This run uses the IHP SG13G2 PDK with a modified .lib file. The gates' delay, capacitance and power values were changed, so the results differ from those of the original IHP SG13G2. The other PDK files (.lef, .gds, wire RC) are unchanged.

--- config.mk ---
export PLATFORM = ihp-sg13g2
export DESIGN_NAME = operand_sequencer
export DESIGN_NICKNAME = d
export VERILOG_FILES = /design/src/rtl/alu_pkg.sv /design/src/rtl/btn_debounce.sv /design/src/rtl/operand_sequencer.sv
export SDC_FILE = /design/constraint.sdc
export NUM_CORES = 1
export LEC_CHECK = 0
export BUFFER_PORTS_ARGS = -buffer_cell sg13g2_buf_2
export CAP_MARGIN = 20
export CELL_PAD_IN_SITES_DETAIL_PLACEMENT = 1
export CELL_PAD_IN_SITES_GLOBAL_PLACEMENT = 1
export CORE_UTILIZATION = 46
export DETAILED_ROUTE_END_ITERATION = 7
export LIB_FILES = /design/modified/sg13g2_stdcell_typ_1p20V_25C.lib
export PLACE_DENSITY = 0.95
export SKIP_CTS_REPAIR_TIMING = 1
export SYNTH_ARGS = -nofsm -noshare
export SYNTH_HDL_FRONTEND = slang
export SYNTH_SLANG_ARGS = --single-unit
--- constraint.sdc ---
create_clock -name clk -period 1.7 [get_ports clk]
set_input_delay 0.34 -clock clk [delete_from_list [all_inputs] [get_ports clk]]
set_output_delay 0.34 -clock clk [all_outputs]
set_load 0.03 [all_outputs]
--- src/rtl/alu_pkg.sv ---
// Shared types and constants for the Add front-end: operand/result widths and sequencer states.
package alu_pkg;

  localparam int OP_W  = 3;
  localparam int RES_W = 4;
  localparam logic [OP_W-1:0] NEG_ZERO = 3'b100;

  typedef enum logic [1:0] {
    S_A,
    S_B,
    S_SETTLE,
    S_DONE
  } state_t;

endpackage

--- src/rtl/btn_debounce.sv ---
// Raw button -> 2-flop synchroniser -> stability counter -> one-cycle pulse on a debounced rise.
module btn_debounce #(
  parameter int DEBOUNCE_CYCLES = 4
) (
  input  logic clk,
  input  logic rst_n,
  input  logic btn,
  output logic pulse
);

  localparam int CW = (DEBOUNCE_CYCLES < 2) ? 1 : $clog2(DEBOUNCE_CYCLES);

  logic          sync1;
  logic          sync2;
  logic          level;
  logic [CW-1:0] cnt;

  // cnt counts consecutive cycles where the synchronised input disagrees with level
  always_ff @(posedge clk) begin
    if (!rst_n) begin
      sync1 <= 1'b0;
      sync2 <= 1'b0;
      level <= 1'b0;
      cnt   <= '0;
      pulse <= 1'b0;
    end else begin
      sync1 <= btn;
      sync2 <= sync1;
      pulse <= 1'b0;
      if (sync2 != level) begin
        if (cnt == CW'(DEBOUNCE_CYCLES - 1)) begin
          level <= sync2;
          cnt   <= '0;
          pulse <= sync2;
        end else begin
          cnt <= cnt + 1'b1;
        end
      end else begin
        cnt <= '0;
      end
    end
  end

endmodule

--- src/rtl/operand_sequencer.sv ---
// Collects two sign-magnitude operands via a debounced LOAD button, feeds the external adder,
// waits a fixed settle time and latches the adder's result for display. CLEAR restarts.
module operand_sequencer
  import alu_pkg::*;
#(
  parameter int W               = OP_W,
  parameter int DEBOUNCE_CYCLES = 4,
  parameter int SETTLE_CYCLES   = 2
) (
  input  logic         clk,
  input  logic         rst_n,
  input  logic [W-1:0] sw_val,
  input  logic         load_btn,
  input  logic         clear_btn,
  input  logic [W:0]   add_result,
  input  logic         add_zero,
  output logic [W-1:0] num1,
  output logic [W-1:0] num2,
  output logic [W:0]   res_q,
  output logic         zero_q,
  output logic         need_a,
  output logic         need_b,
  output logic         done
);

  localparam int SCW = (SETTLE_CYCLES < 2) ? 1 : $clog2(SETTLE_CYCLES);
  localparam logic [W-1:0] NZ = {1'b1, {(W-1){1'b0}}};

  state_t         state_q;
  state_t         state_d;
  logic [SCW-1:0] settle_cnt;
  logic           load_p;
  logic           clear_p;
  logic [W-1:0]   sw_norm;

  btn_debounce #(.DEBOUNCE_CYCLES(DEBOUNCE_CYCLES)) u_load_db (
    .clk   (clk),
    .rst_n (rst_n),
    .btn   (load_btn),
    .pulse (load_p)
  );

  btn_debounce #(.DEBOUNCE_CYCLES(DEBOUNCE_CYCLES)) u_clear_db (
    .clk   (clk),
    .rst_n (rst_n),
    .btn   (clear_btn),
    .pulse (clear_p)
  );

  // Negative zero is folded to +0 so the adder never sees two encodings of zero
  assign sw_norm = (sw_val == NZ) ? '0 : sw_val;

  always_ff @(posedge clk) begin
    if (!rst_n) begin
      state_q    <= S_A;
      num1       <= '0;
      num2       <= '0;
      res_q      <= '0;
      zero_q     <= 1'b0;
      settle_cnt <= '0;
    end else begin
      state_q <= state_d;
      if (clear_p) begin
        num1   <= '0;
        num2   <= '0;
        res_q  <= '0;
        zero_q <= 1'b0;
      end else begin
        case (state_q)
          S_A: if (load_p) num1 <= sw_norm;
          S_B: if (load_p) begin
            num2       <= sw_norm;
            settle_cnt <= SCW'(SETTLE_CYCLES - 1);
          end
          S_SETTLE: begin
            if (settle_cnt == '0) begin
              res_q  <= add_result;
              zero_q <= add_zero;
            end else begin
              settle_cnt <= settle_cnt - 1'b1;
            end
          end
          S_DONE: if (load_p) num1 <= sw_norm;
          default: ;
        endcase
      end
    end
  end

  // clear has priority; LOAD during SETTLE is deliberately dropped
  always_comb begin
    state_d = state_q;
    if (clear_p) begin
      state_d = S_A;
    end else begin
      case (state_q)
        S_A:      if (load_p) state_d = S_B;
        S_B:      if (load_p) state_d = S_SETTLE;
        S_SETTLE: if (settle_cnt == '0) state_d = S_DONE;
        S_DONE:   if (load_p) state_d = S_B;
        default:  state_d = S_A;
      endcase
    end
  end

  always_comb begin
    need_a = (state_q == S_A);
    need_b = (state_q == S_B);
    done   = (state_q == S_DONE);
  end

endmodule
--- ihp-sg13g2_excerpts/config.mk ---
# Some lines of ihp-sg13g2/config.mk
# A value set with ?= is a default, which the design's own settings replace.
export DONT_USE_CELLS += \
sg13g2_lgcp_1 \
sg13g2_sighold \
sg13g2_slgcp_1 \
sg13g2_dfrbp_2
export IO_PLACER_V ?= Metal2
export IO_PLACER_H ?= Metal3
export MIN_ROUTING_LAYER    ?= Metal2
export MAX_ROUTING_LAYER    ?= Metal5
--- ihp-sg13g2_excerpts/tech.lef ---
# Some lines of ihp-sg13g2/lef/sg13g2_tech.lef
LAYER Metal1
  TYPE ROUTING ;
  DIRECTION HORIZONTAL ;
  PITCH 0.42 ;
  WIDTH 0.16 ;
END Metal1
LAYER Metal2
  TYPE ROUTING ;
  DIRECTION VERTICAL ;
  PITCH 0.48 ;
  WIDTH 0.20 ;
END Metal2
LAYER Metal3
  TYPE ROUTING ;
  DIRECTION HORIZONTAL ;
  PITCH 0.42 ;
  WIDTH 0.20 ;
END Metal3
LAYER Metal4
  TYPE ROUTING ;
  DIRECTION VERTICAL ;
  PITCH 0.48 ;
  WIDTH 0.20 ;
END Metal4
LAYER Metal5
  TYPE ROUTING ;
  DIRECTION HORIZONTAL ;
  PITCH 0.42 ;
  WIDTH 0.20 ;
END Metal5
# Some lines of ihp-sg13g2/lef/sg13g2_stdcell.lef
SITE CoreSite
  CLASS CORE ;
  SIZE 0.48 BY 3.78 ;
END CoreSite
--- ihp-sg13g2_excerpts/setRC.tcl ---
# Some lines of ihp-sg13g2/setRC.tcl
# kohm/um and pF/um, for estimates until the routed wires are extracted.
set_layer_rc -layer Metal2 -resistance 2.53519E-03 -capacitance 1.69121E-04
set_layer_rc -layer Metal3 -resistance 1.54329E-03 -capacitance 1.82832E-04
set_layer_rc -layer Metal4 -resistance 6.31424E-04 -capacitance 1.66454E-04
set_layer_rc -layer Metal5 -resistance 6.84051E-04 -capacitance 8.57431E-05
set_wire_rc -signal -resistance 2.07259E-03 -capacitance 1.73072E-04
set_wire_rc -clock -resistance 2.48603E-03 -capacitance 1.44812E-04
--- ihp-sg13g2_excerpts/modified/cells.lib ---
/* Modified .lib (not the original IHP SG13G2 values) */
/* Excerpt of the modified library that the flow read. It holds, for a selection of cell families,
   the type with the most total area after synthesis (run 1). Some cells of the worst setup path
   after synthesis (run 1) are included. Some of that path's arcs have their delay table, with only
   the index points near the path's slews and loads. The other tables are samples, cut to their
   first index points. Everything else is left out. */
/* /design/modified/sg13g2_stdcell_typ_1p20V_25C.lib (modified) */
library (sg13g2_stdcell_typ_1p20V_25C) {
  delay_model : table_lookup;
  capacitive_load_unit (1,pf);
  leakage_power_unit : "1pW";
  time_unit : "1ns";
  voltage_unit : "1V";
  nom_voltage : 1.2;
  power_lut_template (POWER_7x7ds1) {
    variable_1 : input_transition_time;
    variable_2 : total_output_net_capacitance;
  }
  lu_table_template (TIMING_DELAY_7x7ds1) {
    variable_1 : input_net_transition;
    variable_2 : total_output_net_capacitance;
  }
  power_lut_template (passive_POWER_7x1ds1) {
    variable_1 : input_transition_time;
  }
  cell (sg13g2_a21oi_1) {
    area : 9.072;
    cell_leakage_power : 242.691;
    pin (Y) {
      direction : "output";
      function : "!((A1*A2)+B1)";
      timing () {
        related_pin : "A1";
        timing_sense : negative_unate;
        timing_type : combinational;
        cell_rise (TIMING_DELAY_7x7ds1) {
          index_1 ("0.0186, 0.0966, 0.174");
          index_2 ("0.001, 0.0234");
          values ( \
            "0.0431574, 0.164407", \
            "0.066836, 0.194269", \
            "0.0797977, 0.219376" \
          );
        }
      }
      internal_power () {
        related_pin : "B1";
        rise_power (POWER_7x7ds1) {
          index_1 ("0.0186, 0.0966");
          index_2 ("0.001, 0.0234");
          values ( \
            "0.00302055, 0.00362321", \
            "0.00294049, 0.00328801" \
          );
        }
      }
    }
    pin (A1) {
      direction : "input";
      capacitance : 0.00400851;
    }
    pin (A2) {
      direction : "input";
      capacitance : 0.00405582;
    }
    pin (B1) {
      direction : "input";
      capacitance : 0.00382813;
    }
  }
  cell (sg13g2_and2_1) {
    area : 9.072;
    cell_leakage_power : 247.698;
    pin (X) {
      direction : "output";
      function : "(A*B)";
      timing () {
        related_pin : "A";
        timing_sense : positive_unate;
        timing_type : combinational;
        cell_rise (TIMING_DELAY_7x7ds1) {
          index_1 ("0.0186, 0.0966, 0.174");
          index_2 ("0.001, 0.0234, 0.039");
          values ( \
            "0.0563529, 0.11482, 0.151967", \
            "0.0837141, 0.143008, 0.180091", \
            "0.101669, 0.161666, 0.198941" \
          );
        }
      }
    }
    pin (A) {
      direction : "input";
      capacitance : 0.0031782;
    }
    pin (B) {
      direction : "input";
      capacitance : 0.00317015;
    }
  }
  cell (sg13g2_buf_8) {
    area : 23.5872;
    cell_leakage_power : 1468.5;
    pin (X) {
      direction : "output";
      function : "A";
      timing () {
        related_pin : "A";
        timing_sense : positive_unate;
        timing_type : combinational;
        cell_rise (TIMING_DELAY_7x7ds1) {
          index_1 ("0.0186, 0.0966, 0.174");
          index_2 ("0.001, 0.1872, 0.312");
          values ( \
            "0.0514008, 0.118414, 0.158772", \
            "0.0861842, 0.154279, 0.1945", \
            "0.108814, 0.178716, 0.21885" \
          );
        }
      }
    }
    pin (A) {
      direction : "input";
      capacitance : 0.0103646;
    }
  }
  cell (sg13g2_dfrbpq_1) {
    area : 48.9888;
    cell_leakage_power : 1097.61;
    pin (Q) {
      direction : "output";
      function : "IQ";
      timing () {
        related_pin : "CLK";
        timing_sense : non_unate;
        timing_type : rising_edge;
        cell_rise (TIMING_DELAY_7x7ds1) {
          index_1 ("0.0186, 0.0966, 0.174");
          index_2 ("0.0234, 0.039, 0.0648");
          values ( \
            "0.194969, 0.233087, 0.296333", \
            "0.228538, 0.266758, 0.329688", \
            "0.25102, 0.28923, 0.352151" \
          );
        }
      }
    }
    pin (CLK) {
      direction : "input";
      capacitance : 0.00312974;
      internal_power () {
        rise_power (passive_POWER_7x1ds1) {
          index_1 ("0.0186, 0.0966");
          values ( \
            "0.0128143, 0.0123662" \
          );
        }
      }
    }
    pin (D) {
      direction : "input";
      capacitance : 0.00160417;
    }
    pin (RESET_B) {
      direction : "input";
      capacitance : 0.00574793;
    }
    ff (IQ,IQN) {
      clear : "RESET_B'";
      clocked_on : "CLK";
      next_state : "D";
    }
  }
  cell (sg13g2_inv_1) {
    area : 5.4432;
    cell_leakage_power : 131.677;
    pin (Y) {
      direction : "output";
      function : "!(A)";
      timing () {
        related_pin : "A";
        timing_sense : negative_unate;
        timing_type : combinational;
        cell_rise (TIMING_DELAY_7x7ds1) {
          index_1 ("0.0186, 0.0966, 0.174");
          index_2 ("0.001, 0.0234, 0.039");
          values ( \
            "0.0129558, 0.053485, 0.0807263", \
            "0.025095, 0.0802488, 0.108575", \
            "0.0311594, 0.101449, 0.133079" \
          );
        }
      }
    }
    pin (A) {
      direction : "input";
      capacitance : 0.00372769;
    }
  }
  cell (sg13g2_nand3_1) {
    area : 9.072;
    cell_leakage_power : 183.088;
    pin (Y) {
      direction : "output";
      function : "!(A*B*C)";
      timing () {
        related_pin : "A";
        timing_sense : negative_unate;
        timing_type : combinational;
        cell_rise (TIMING_DELAY_7x7ds1) {
          index_1 ("0.0186, 0.0966");
          index_2 ("0.001, 0.0234, 0.039");
          values ( \
            "0.0135779, 0.0473752, 0.0702918", \
            "0.0261259, 0.070155, 0.0938084" \
          );
        }
      }
      internal_power () {
        related_pin : "C";
        rise_power (POWER_7x7ds1) {
          index_1 ("0.0186, 0.0966, 0.174");
          index_2 ("0.001, 0.0234");
          values ( \
            "0.00305016, 0.00306562", \
            "0.00277482, 0.00292725", \
            "0.00285249, 0.0028541" \
          );
        }
      }
    }
    pin (A) {
      direction : "input";
      capacitance : 0.00351332;
    }
    pin (B) {
      direction : "input";
      capacitance : 0.00367158;
    }
    pin (C) {
      direction : "input";
      capacitance : 0.00363459;
    }
  }
  cell (sg13g2_nor2_1) {
    area : 7.2576;
    cell_leakage_power : 139.311;
    pin (Y) {
      direction : "output";
      function : "!(A+B)";
    }
    pin (A) {
      direction : "input";
      capacitance : 0.00346638;
    }
    pin (B) {
      direction : "input";
      capacitance : 0.00332773;
    }
  }
  cell (sg13g2_nor2b_1) {
    area : 9.072;
    pin (Y) {
      direction : "output";
      function : "!(A+!B_N)";
      timing () {
        related_pin : "B_N";
        timing_sense : positive_unate;
        timing_type : combinational;
        cell_rise (TIMING_DELAY_7x7ds1) {
          index_1 ("0.0186, 0.0966");
          index_2 ("0.0234, 0.039");
          values ( \
            "0.121919, 0.175796", \
            "0.142191, 0.196234" \
          );
        }
      }
    }
    pin (A) {
      direction : "input";
      capacitance : 0.00333277;
    }
    pin (B_N) {
      direction : "input";
      capacitance : 0.00258316;
    }
  }
  cell (sg13g2_o21ai_1) {
    area : 9.072;
    cell_leakage_power : 157.034;
    pin (Y) {
      direction : "output";
      function : "!((A1+A2)*B1)";
      timing () {
        related_pin : "A1";
        timing_sense : negative_unate;
        timing_type : combinational;
        cell_rise (TIMING_DELAY_7x7ds1) {
          index_1 ("0.0186, 0.0966, 0.174");
          index_2 ("0.001, 0.0234, 0.039");
          values ( \
            "0.043447, 0.145358, 0.21514", \
            "0.0619764, 0.166421, 0.236387", \
            "0.0740246, 0.184447, 0.254669" \
          );
        }
      }
    }
    pin (A1) {
      direction : "input";
      capacitance : 0.00370871;
    }
    pin (A2) {
      direction : "input";
      capacitance : 0.00367466;
    }
    pin (B1) {
      direction : "input";
      capacitance : 0.00353059;
    }
  }
  cell (sg13g2_or2_1) {
    area : 9.072;
    cell_leakage_power : 120.64;
    pin (X) {
      direction : "output";
      function : "(A+B)";
      timing () {
        related_pin : "A";
        timing_sense : positive_unate;
        timing_type : combinational;
        cell_rise (TIMING_DELAY_7x7ds1) {
          index_1 ("0.0186, 0.0966");
          index_2 ("0.001, 0.0234");
          values ( \
            "0.0479117, 0.10399", \
            "0.0795008, 0.136024" \
          );
        }
      }
    }
    pin (A) {
      direction : "input";
      capacitance : 0.00281437;
    }
    pin (B) {
      direction : "input";
      capacitance : 0.00261872;
    }
  }
  cell (sg13g2_tiehi) {
    area : 7.2576;
    cell_leakage_power : 92.3251;
    pin (L_HI) {
      direction : "output";
      function : "1";
    }
  }
  cell (sg13g2_xnor2_1) {
    area : 14.5152;
    cell_leakage_power : 338.895;
    pin (Y) {
      direction : "output";
      function : "!(A^B)";
      timing () {
        related_pin : "A";
        timing_sense : non_unate;
        timing_type : combinational;
        cell_rise (TIMING_DELAY_7x7ds1) {
          index_1 ("0.0186, 0.0966");
          index_2 ("0.001, 0.0234, 0.039");
          values ( \
            "0.0511323, 0.17523, 0.259766", \
            "0.0770215, 0.205468, 0.290346" \
          );
        }
      }
    }
    pin (A) {
      direction : "input";
      capacitance : 0.00708346;
    }
    pin (B) {
      direction : "input";
      capacitance : 0.00641127;
    }
  }
}
# results with the modified .lib
## Word-level counts from Yosys, hierarchy flattened

Cells that the tools add are included.

- Output and inout bits: 14
- Input bits: 12
- Register bits after elaboration: 26
- Word-level logic and storage cells: 58

- Muxes and demuxes: 8
- Equality and inequality tests: 11
- Bitwise operators: 5
- Add/subtract/negate cells: 3
- Reductions and logical operators: 15

Operator list:

| cell | count |
|---|---|
| $reduce_and 3->1 | 4 |
| $reduce_and 2->1 | 5 |
| $eq 2x2->1 const B | 4 |
| $mux 2 | 3 |
| $pmux 2 s3 | 1 |
| $reduce_or 3->1 | 2 |
| $not 1->1 | 5 |
| $add 2x1->2 const B | 2 |
| $ne 2x1->1 const B | 2 |
| $reduce_or 2->1 | 2 |
| $eq 3x3->1 const B | 1 |
| $mux 3 | 1 |
| $eq 2x1->1 const B | 1 |
| $logic_not 2->1 | 1 |
| $mux 1 | 2 |
| $ne 1x1->1 | 2 |
| $ne 2x2->1 const B | 1 |
| $pmux 1 s2 | 1 |
| $reduce_bool 2->1 | 1 |
| $sub 1x1->1 const B | 1 |

## Depth between registers and ports, before layout

Gate-level depths: netlist (run 1).

- Depth after elaboration: 4
- Mapped depth: 4
- Mapped depth without buffers: 3

## Hierarchy

A second synthesis (run 1) with hierarchy kept.

- Cell total of the unflattened synthesis: 110
- Area, all modules: 2162.8 µm²

By module, submodules not included:

| module | area an instance (µm²) | seq. area each (µm²) | cells each | times used |
|---|---|---|---|---|
| operand_sequencer | 1313.6 | 685.8 | 72 | 1 |
| btn_debounce | 424.6 | 293.9 | 19 | 2 |

## Least setup slack after synthesis (run 1)

No wires, ideal clock.

- Kind: register to output
- Start: register state_q[0]
- End: output need_b
- Path buffers: 1
- Arrival: 440 ps
- Required time: 1360 ps
- Setup slack: 920 ps
- Cell stages (with the launch flop): 3
- Cell sequence: dfrbpq_1 buf_8 nor2b_1

- Word-level cells in the longest chain between the ends: 1

RTL lines:

| element | line | RTL |
|---|---|---|
| from (decl) | operand_sequencer.sv:29 | `state_t state_q;` |
| from (signal assigned) | operand_sequencer.sv:62 | `state_q <= state_d;` |
| $eq 2x1->1 | operand_sequencer.sv:108 | `need_b = (state_q == S_B);` |
| to (decl) | operand_sequencer.sv:22 | `output logic need_b,` |

Every way passes these cells.

## Worst setup path after layout (run 1)

- Start: register state_q[1]
- End: output done

- Word-level cells in the longest chain between the ends: 1

RTL lines:

| element | line | RTL |
|---|---|---|
| $eq 2x2->1 | operand_sequencer.sv:109 | `done = (state_q == S_DONE);` |
| to (decl) | operand_sequencer.sv:23 | `output logic done` |

Every way passes these cells.

## Use of the excerpt's cells after synthesis (run 1)

Cells by type:

| library cell | count | area (µm²) |
|---|---|---|
| dfrbpq_1 | 26 | 1273.7 |
| a21oi_1 | 15 | 136.1 |
| nand3_1 | 11 | 99.8 |
| o21ai_1 | 9 | 81.6 |
| buf_8 | 3 | 70.8 |
| xnor2_1 | 4 | 58.1 |
| and2_1 | 5 | 45.4 |
| nor2_1 | 5 | 36.3 |
| inv_1 | 4 | 21.8 |
| nor2b_1 | 2 | 18.1 |
| or2_1 | 2 | 18.1 |
| tiehi | 1 | 7.3 |
| types not in the excerpt (10) | 26 | 254.0 |
| total | 113 | 2121.0 |

## Cell delays on the worst setup path before layout (run 1)

No wires, ideal clock.

- Kind: register to output
- Clock arrival at the launching flip-flop: 0.0000 ns

Arcs:

| library cell | arc | transitions | input slew (ns) | output load (pF) | cell delay (ns) |
|---|---|---|---|---|---|
| dfrbpq_1 | CLK to Q | rise to rise | 0.0000 | 0.0245 | 0.1896 |
| buf_8 | A to X | rise to rise | 0.0945 | 0.0446 | 0.1012 |
| nor2b_1 | B_N to Y | rise to rise | 0.0354 | 0.0300 | 0.1491 |

- Arrival: 0.4399 ns
- Required time: 1.3600 ns
- Setup slack: 0.9201 ns

# results with the modified .lib
==> results of run 1 <==
[metrics by stage]
step,hold WS [ns],total power (W)
final,0.242,0.00123
after global routing,0.253,0.00126
after CTS,0.244,0.00124
after detailed placement,0.225,0.00101
after global placement,0.222,0.00101
after floorplan,0.218,0.000998
[power by group through the flow]
| stage | clock network, W | logic [W] | registers (W) |
|---|---|---|---|
| floorplan | 0 | 0.0000201 | 0.000978 |
| global placement | 0 | 0.0000300 | 0.000978 |
| detailed placement | 0 | 0.0000312 | 0.000979 |
| CTS | 0.000249 | 0.0000313 | 0.000957 |
| global route | 0.000270 | 0.0000367 | 0.000955 |
| finish | 0.000243 | 0.0000321 | 0.000958 |
[cell families (layout without fill, tap and decap cells)]
kind of cell              count (synthesis)  in the layout  synth area share (%)
other                                     1             26                 0.342
and+or+nand+nor                          45             45                  18.2
DFF                                      26             26                  60.1
xor gates and xnor gates                  7              7                  4.79
AOI/OAI and AO/OA                        26             26                  11.5
buffers and inverters                     8             40                  5.05
[cells in the final DEF (no fill, tap or decap), drive strengths merged, types with 4 or more instances in the layout]
| cell | n |
|---|---|
| dfrbpq | 26 |
| and2 | 5 |
| nand2 | 13 |
| o21ai | 9 |
| inv | 4 |
| tiehi | 26 |
| xnor2 | 4 |
| a21oi | 16 |
| nor2 | 6 |
| nand3 | 11 |
| buf | 36 |
[worst register-to-register path: stages, from the launching register on]
cell      delay [ns]
dfrbpq_1        0.25
buf_1           0.19
xor2_1          0.22
or3_1           0.13
a21oi_2         0.04
[per-layer routing]
layer   GRT usage (%)  share of wire (%)  up-vias
Metal4              0                1.0        0
Metal5              0                  0        -
Metal3           7.33                 40       11
Metal1              -                  -      491
Metal2           14.3                 59      405
[flip-flops by register name, indices dropped and copies added, names as in the netlist]
name / count
u_load_db.sync1: 1
u_load_db.pulse: 1
u_load_db.cnt: 2
u_load_db.sync2: 1
settle_cnt: 1
res_q: 4
state_q: 2
num1: 3
zero_q: 1
u_clear_db.sync2: 1
u_clear_db.sync1: 1
u_clear_db.level: 1
u_load_db.level: 1
num2: 3
u_clear_db.cnt: 2
u_clear_db.pulse: 1
[layout make-up]
type / instances / area share (%)
timing repair buffer: 29 / 10.1
clock buffer: 7 / 2.50
multi-input combinational: 78 / 28.9
inverter: 4 / 0.858
tie: 26 / 7.44
sequential: 26 / 50.2
[worst max path at each step]
stage / slack (ns) / endpoint / from
3_3_place_gp: 0.76 / done / state_q[1]
2_1_floorplan: 0.92 / need_b / state_q[0]
6_report: 0.52 / done / state_q[1]
4_1_cts: 0.51 / done / state_q[0]
5_1_grt: 0.45 / done / state_q[0]
3_5_place_dp: 0.75 / done / state_q[1]
==> out/results.tsv, run 1 <==
stage	metric	value	unit
finish	layout cell share with drive strength beyond 1	20.0	%
global_routing	first-pass GRT wire length	5.99	mm
sta	max frequency	845	MHz
setup_path	Worst path top cell family by delay	buffers and inverters	
routing	WL final	3.56	mm
global_routing	GRT overflow	0	
setup_path	crit end category	output pin	
setup_path	Critical Path RT	1.36	ns
clock_network	clock root cell	buf_2	
placement	GP Congestion	0.473	
setup_path	crit-path cells	buf_1 -> and2_1 -> buf_2	
sta	Final Cycle Share	69.6	%
routing	Residual DRC	0	
finish	post-route insts no fill	170	
clock_network	TritonCTS Buffers	5	
sta	post-layout min period	1.18	ns
power_and_ir_drop	switch share	12.8	%
logic_synthesis	Synth Area per Inst	18.8	um2
power_and_ir_drop	Seq pwr share	77.7	%
setup_path	FF-to-FF path depth	4	
finish	Ant. Diodes	0	
setup_path	RR Endpoint	num1[2]	
floorplanning	DIE WIDTH	103	um
finish	area of the multi-input gates	733	um2
logic_synthesis	register area share after synthesis	60.1	%
sta	Final WS setup	0.517	ns
finish	area delta synth->final	19.6	%
sta	Final Hold Viols	0	
power_and_ir_drop	LEAKAGE	176	nW
logic_synthesis	library cells used by synthesis	22	
placement	I/O Buffers	25	
logic_synthesis	warnings from Yosys	1	
sta	Worst Tran Pin Value	0.189	ns
placement	Final HPWL DP	2.88	mm
floorplanning	core area	0.00432	mm2
logic_synthesis	Synth area leader	dfrbpq_1	
placement	dpl cells	163	
global_routing	initial antenna violation count	0	
sta	Setup Skew	0.00188	ns
logic_synthesis	top cells by area, synth	dfrbpq_1, a21oi_1, nand3_1	
clock_network	clk buf depth	2	
min_path	Hold Path Class	reg -> reg	
clock_network	Worst-Skew Late Latency	0.19	ns
floorplanning	n_taps	0	
sta	final setup fails	0	
setup_path	critical path class	reg -> out	
finish	register area	0.00127	mm2
global_routing	global-route usage over all layers	5.18	%
sta	max-fanout violation count	0	
logic_synthesis	mapped cell area	0.00212	mm2
routing	Metal3 wire length	1.42	mm
sta	Final TNS setup	0	ns
floorplanning	FP Rows	17	
min_path	hold depth	1	
sta	Slew Limit Fails	0	
global_routing	largest net degree at the start of global routing	9	
power_and_ir_drop	Peak VDD IR	2710	uV
power_and_ir_drop	Clock power frac	19.7	%
logic_synthesis	commonest cells in the netlist	dfrbpq_1, a21oi_1, nand2_1	
setup_path	worst path bufs/invs	2	
setup_path	Worst R2R Start	state_q[1]	
power_and_ir_drop	Pwr Density	486	mW/mm2
setup_path	slowest cell delay on critical path	0.25	ns
routing	Final ANT Viol Nets	0	
sta	RSZ-0062 raised after global routing	no	
finish	Design Area, Final	0.00254	mm2
run	# Max-Cap Violations	0	
clock_network	CTS tree	built	
setup_path	Crit path depth	3	
floorplanning	Die Y	103	um
finish	post-layout util	58.7	%
routing	drt via density	5.34	
sta	max_slew headroom	92.5	%
routing	first-pass iteration count of the detailed router	4	
clock_network	CTS H-Tree Depth	2	
routing	Wirelength per Cell	20.9	um
min_path	hold endpoint	u_load_db.sync2	
setup_path	Slowest cell on crit path	dfrbpq_1	
routing	initial DRC count	28	
routing	Metal4 WL	36	um
clock_network	Num Clock Sinks	26	
setup_path	crit-path max FO	8	
logic_synthesis	most frequent cell after synthesis	dfrbpq_1	
power_and_ir_drop	Comb pwr share	2.6	%
finish	Nets	182	
floorplanning	Initial Utilization	49.1	%
global_routing	vias in the first global route	971	
logic_synthesis	Mapped Cells	113	
setup_path	CP Launch Type	register	
logic_synthesis	post-synth top area share	60.1	%
setup_path	Worst R2R Setup Slack	0.77	ns
placement	area post-placement	0.00247	mm2
logic_synthesis	Seq cells post-synth	26	
outcome	status	complete, no violations	
floorplanning	Ports	26	
floorplanning	die area	0.0106	mm2
routing	wl on Metal2	2.10	mm
routing	total number of vias	907	
logic_synthesis	Synth Flop Type	dfrbpq_1	
setup_path	CP arrival	0.84	ns
power_and_ir_drop	Psw	0.000158	W
placement	Place WS	0.746	ns
power_and_ir_drop	Internal Power	0.00108	W
finish	Fillers	295	
min_path	HP Start	u_load_db.sync1	
clock_network	clock-pin slew of the registers on the worst-case setup and hold paths	0.07	ns
Power figures use the tool's default switching activity.
==> run 2, diff against run 1 <==
CORE_UTILIZATION = 43   (was 46)
PLACE_DENSITY = 0.92   (was 0.95)
clock period = 1.2 ns   (was 1.7 ns; I/O delays follow)
# results with the modified .lib
==> out/results.tsv, run 2 (synthesis gave the netlist of run 1 again) <==
stage	metric	value	unit	change
routing	Metal4 WL	41	um	+14%
finish	most common cell after layout, fill and taps aside	buf_2		
global_routing	first-pass GRT wire length	5.96	mm	-0.48%
clock_network	CTS H-Tree Depth	2		unchanged
floorplanning	DIE WIDTH	105	um	+2.3%
setup_path	crit-path max FO	6		-2
finish	Largest Register	res_q		
sta	max_slew headroom	92.7	%	+0.21 points
sta	Min Hold Slack	0.187	ns	-0.0549 ns
finish	Nets	182		unchanged
floorplanning	die area	0.0111	mm2	+4.6%
routing	top routing layer used	Metal4		
finish	Ant. Diodes	0		unchanged
setup_path	critical path class	reg -> out		
global_routing	largest net degree at the start of global routing	9		unchanged
global_routing	global-route usage over all layers	5.19	%	+0.0085 points
clock_network	clk buf depth	2		unchanged
floorplanning	Die Y	105	um	+2.3%
sta	Setup Skew	0.00441	ns	+0.00253 ns
routing	initial DRC count	43		+54%
sta	Slew Limit Fails	0		unchanged
sta	RSZ-0062 raised after global routing	no		
setup_path	crit end category	output pin		
outcome	status	complete, no violations		
clock_network	CTS tree	built		
routing	Final ANT Viol Nets	0		unchanged
sta	final setup fails	0		unchanged
clock_network	TritonCTS Buffers	5		unchanged
placement	GP Congestion	0.459		-3.0%
min_path	Hold Path Class	in -> reg		
min_path	hold depth	2		+1
power_and_ir_drop	Total Power Consumption	0.00186	W	+51%
sta	max-fanout violation count	0		unchanged
routing	Residual DRC	0		unchanged
finish	layout cell share with drive strength beyond 1	20.6	%	+0.59 points
routing	WL final	3.64	mm	+2.2%
run	# Max-Cap Violations	0		unchanged
sta	max frequency	1170	MHz	
routing	Wirelength per Cell	21.4	um	+2.2%
power_and_ir_drop	Pwr Density	725	mW/mm2	+49%
sta	Worst Tran Pin Value	0.183	ns	-0.00532 ns
finish	area delta synth->final	21.0	%	
sta	post-layout min period	0.856	ns	
routing	Metal3 wire length	1.37	mm	-3.6%
power_and_ir_drop	LEAKAGE	217	nW	+23%
floorplanning	core area	0.00474	mm2	+9.7%
placement	I/O Buffers	25		unchanged
routing	first-pass iteration count of the detailed router	4		unchanged
clock_network	Worst-Skew Late Latency	0.18	ns	about the same
floorplanning	Initial Utilization	44.8	%	-4.3 points
sta	Final TNS setup	0	ns	unchanged
setup_path	FF-to-FF path depth	4		unchanged
clock_network	Num Clock Sinks	26		unchanged
routing	total number of vias	891		-1.8%
setup_path	Critical Path RT	0.96	ns	-0.40 ns
finish	most frequent cells in the layout	buf_2, dfrbpq_1, tiehi		
floorplanning	Ports	26		unchanged
clock_network	clock-pin slew of the registers on the worst-case setup and hold paths	0.05	ns	-0.02 ns
sta	Final Hold Viols	0		unchanged
finish	max reg flops	4		unchanged
global_routing	initial antenna violation count	0		unchanged
finish	Largest regs	res_q (4), num1 (3), num2 (3)		
global_routing	GRT overflow	0		unchanged
routing	drt via density	5.24		-1.8%
power_and_ir_drop	Peak VDD IR	3420	uV	+26%
finish	Fillers	334		+13%
floorplanning	FP Rows	18		+1
setup_path	CP Launch Type	register		
placement	Final HPWL DP	2.94	mm	+1.8%
routing	wl on Metal2	2.22	mm	+6.1%
sta	Final Cycle Share	71.3	%	
floorplanning	n_taps	0		unchanged
global_routing	vias in the first global route	918		-5.5%
clock_network	clock root cell	buf_4		
setup_path	CP arrival	0.62	ns	-0.22 ns
[run 2: routing by layer]
| metal | vias up | track usage [%] |
|---|---|---|
| Metal5 | - | 0 |
| Metal4 | 0 | 0 |
| Metal3 | 10 | 7.08 |
| Metal2 | 388 | 14.7 |
| Metal1 | 493 | - |
[run 2: final timing paths]
| check | from | slack (ns) | end |
|---|---|---|---|
| setup / recovery | state_q[0] | 0.34 | done |
| hold / removal | clear_btn | 0.19 | u_clear_db.sync1 |
| setup reg to reg | state_q[1] | 0.36 | num1[2] |
| hold reg to reg | u_clear_db.sync1 | 0.23 | u_clear_db.sync2 |
[run 2: worst max-delay path, stage by stage (launching register included)]
cell and delay, ns:
dfrbpq_1 0.22, and2_1 0.10, buf_2 0.11
[run 2: where the power goes]
part | total [W] | switching [W] | internal [W]
Sequential | 0.00137 | 0.00000350 | 0.00136
Combinational | 0.0000454 | 0.0000275 | 0.0000179
Clock | 0.000447 | 0.000203 | 0.000244
[run 2: per-stage QoR]
| step | util (%) | instance area (um2) | instances | setup WS, ns |
|---|---|---|---|---|
| CTS | 54.2 | 2570 | 170 | 0.327 |
| detailed placement | 52.3 | 2470 | 163 | 0.358 |
| floorplan | - | 2300 | 138 | 0.520 |
| global placement | 52.3 | 2470 | 163 | 0.404 |
| finish | 54.2 | 2570 | 170 | 0.344 |
| global route | 54.2 | 2570 | 170 | 0.275 |
[run 2: final cells by class]
type | instances | area [um2] | area share, %
sequential | 26 | 1270 | 49.6
multi-input combinational | 78 | 733 | 28.6
tie | 26 | 189 | 7.36
inverter | 4 | 21.8 | 0.849
timing repair buffer | 29 | 258 | 10.0
clock buffer | 7 | 90.7 | 3.54
==> run 3, diff against run 2 <==
clock period = 0.8 ns   (was 1.2 ns; I/O delays follow)
# results with the modified .lib
==> out/results.tsv, run 3 (synthesis gave the netlist of run 1 again) <==
stage	metric	value	unit	change
global_routing	GRT overflow	0		unchanged
floorplanning	n_taps	0		unchanged
setup_path	Critical Path RT	0.64	ns	-0.32 ns
global_routing	Metal4 Resource Use GR	0	%	unchanged
power_and_ir_drop	LEAKAGE	213	nW	-1.8%
finish	area delta synth->final	25.0	%	
finish	Nets	188		+3.3%
routing	Metal4 WL	60	um	+46%
clock_network	CTS tree	built		
finish	Design Area, Final	0.00265	mm2	+3.3%
sta	Final Hold Viols	0		unchanged
finish	layout cell share with drive strength beyond 1	22.2	%	+1.6 points
finish	Ant. Diodes	0		unchanged
min_path	Hold Path Class	in -> reg		
setup_path	critical path class	reg -> out		
routing	Final ANT Viol Nets	0		unchanged
power_and_ir_drop	Pwr Density	1050	mW/mm2	+45%
floorplanning	DIE WIDTH	105	um	unchanged
routing	first-pass iteration count of the detailed router	4		unchanged
setup_path	crit-path max FO	6		unchanged
sta	Slew Limit Fails	0		unchanged
placement	GP Congestion	0.458		-0.13%
routing	total number of vias	932		+4.6%
setup_path	FF-to-FF path depth	5		+1
clock_network	clock root cell	buf_4		
setup_path	Slowest cell on crit path	dfrbpq_2		
setup_path	Crit path depth	3		+1
clock_network	Num Clock Sinks	26		unchanged
floorplanning	Die Y	105	um	unchanged
finish	area of the multi-input gates	735	um2	+0.25%
power_and_ir_drop	Peak VDD IR	7830	uV	+130%
setup_path	CP Launch Type	register		
min_path	hold depth	2		unchanged
floorplanning	Initial Utilization	44.8	%	unchanged
sta	max frequency	1260	MHz	
routing	Residual DRC	0		unchanged
setup_path	worst path bufs/invs	2		+1
outcome	status	complete, no violations		
setup_path	Worst path top cell family by delay	flip-flops		
sta	final setup fails	0		unchanged
finish	max reg flops	4		unchanged
global_routing	initial antenna violation count	0		unchanged
placement	Final HPWL DP	3.08	mm	+4.9%
floorplanning	core area	0.00474	mm2	unchanged
setup_path	slowest cell delay on critical path	0.20	ns	-0.02 ns
placement	Place WS	0.0578	ns	-0.300 ns
finish	Largest Register	res_q		
routing	Wirelength per Cell	23.0	um	+7.6%
clock_network	CTS H-Tree Depth	2		unchanged
sta	Final WS setup	0.00735	ns	-0.337 ns
finish	Largest regs	res_q (4), num1 (3), num2 (3)		
routing	wl on Metal2	2.52	mm	+13%
global_routing	GRT busiest layer	Metal2		
setup_path	crit-path cells	buf_8 -> and2_2 -> buf_8		
clock_network	Worst-Skew Late Latency	0.18	ns	about the same
setup_path	CP arrival	0.63	ns	about the same
sta	Worst Tran Pin Value	0.180	ns	-0.00362 ns
finish	Fillers	329		-1.5%
finish	post-layout util	56.0	%	+1.8 points
sta	RSZ-0062 raised after global routing	yes		
sta	post-layout min period	0.793	ns	
routing	WL final	4.05	mm	+11%
setup_path	most used cell, CP	buf_8		
sta	Final Cycle Share	99.1	%	
sta	max-fanout violation count	0		unchanged
power_and_ir_drop	Total Power Consumption	0.00279	W	+50%
global_routing	first-pass GRT wire length	6.29	mm	+5.4%
clock_network	clk buf depth	2		unchanged
sta	Setup Skew	0.00221	ns	-0.00219 ns
global_routing	largest net degree at the start of global routing	9		unchanged
routing	drt via density	5.30		+1.0%
floorplanning	FP Rows	18		unchanged
routing	initial DRC count	51		+19%
routing	Metal3 wire length	1.47	mm	+7.1%
global_routing	global-route usage over all layers	5.49	%	+0.30 points
placement	I/O Buffers	25		unchanged
setup_path	crit end category	output pin		
finish	register area	0.00128	mm2	+0.28%
global_routing	vias in the first global route	987		+7.5%
clock_network	TritonCTS Buffers	5		unchanged
sta	max_slew headroom	92.8	%	+0.14 points
global_routing	Metal2 global-route usage	15.6	%	+0.93 points
global_routing	Metal3 Usage GRT	7.42	%	+0.33 points
finish	most frequent cells in the layout	buf_2, tiehi, dfrbpq_1		
run	# Max-Cap Violations	0		unchanged
clock_network	clock-pin slew of the registers on the worst-case setup and hold paths	0.05	ns	about the same
placement	area post-placement	0.00250	mm2	+1.1%
floorplanning	die area	0.0111	mm2	unchanged
floorplanning	Ports	26		unchanged
[run 3: changes by cell type in the layout (fill, tap and decap cells not counted)]
cell / delta
and2_1: -1
and2_2: +1
buf_1: +5
buf_2: -2
buf_4: +1
buf_8: +2
dfrbpq_1: -2
dfrbpq_2: +2
[run 3: layout make-up]
class	instances	area share [%]
Timing Repair Buffer	35	12.7
Tie cell	26	7.12
Sequential cell	26	48.2
Clock buffer	7	3.42
Multi-Input combinational cell	78	27.7
Inverter	4	0.821
[run 3: final timing paths]
kind,from,endpoint,slack (ns)
setup / recovery,state_q[1],done,0.007
hold / removal,load_btn,u_load_db.sync1,0.11
setup reg to reg,state_q[0],num2[1],0.05
hold reg to reg,u_clear_db.sync1,u_clear_db.sync2,0.24
[run 3: routing by layer]
metal   share of wire, %  up-vias
Metal3                36        6
Metal5                 0        -
Metal1                 -      504
Metal4               1.5        0
Metal2                62      422
[run 3: where the power goes]
| part | internal (W) | switching (W) |
|---|---|---|
| clock network | 0.000366 | 0.000297 |
| logic | 0.0000290 | 0.0000429 |
| registers | 0.00205 | 0.00000557 |
[run 3: stage by stage]
stage	setup TNS, ns	hold slack [ns]	cells
2_1_floorplan	0	0.218	138
3_3_place_gp	0	0.222	166
3_5_place_dp	0	0.234	166
4_1_cts	-0.317	0.103	173
5_1_grt	-0.150	0.0948	176
6_report	0	0.112	176
[run 3: worst reg2reg max path, stage by stage, from the launching register on]
cell and delay, ns:
dfrbpq_2 0.21, buf_1 0.14, nand3b_1 0.10, buf_1 0.11, nand2_1 0.04, a21oi_1 0.06
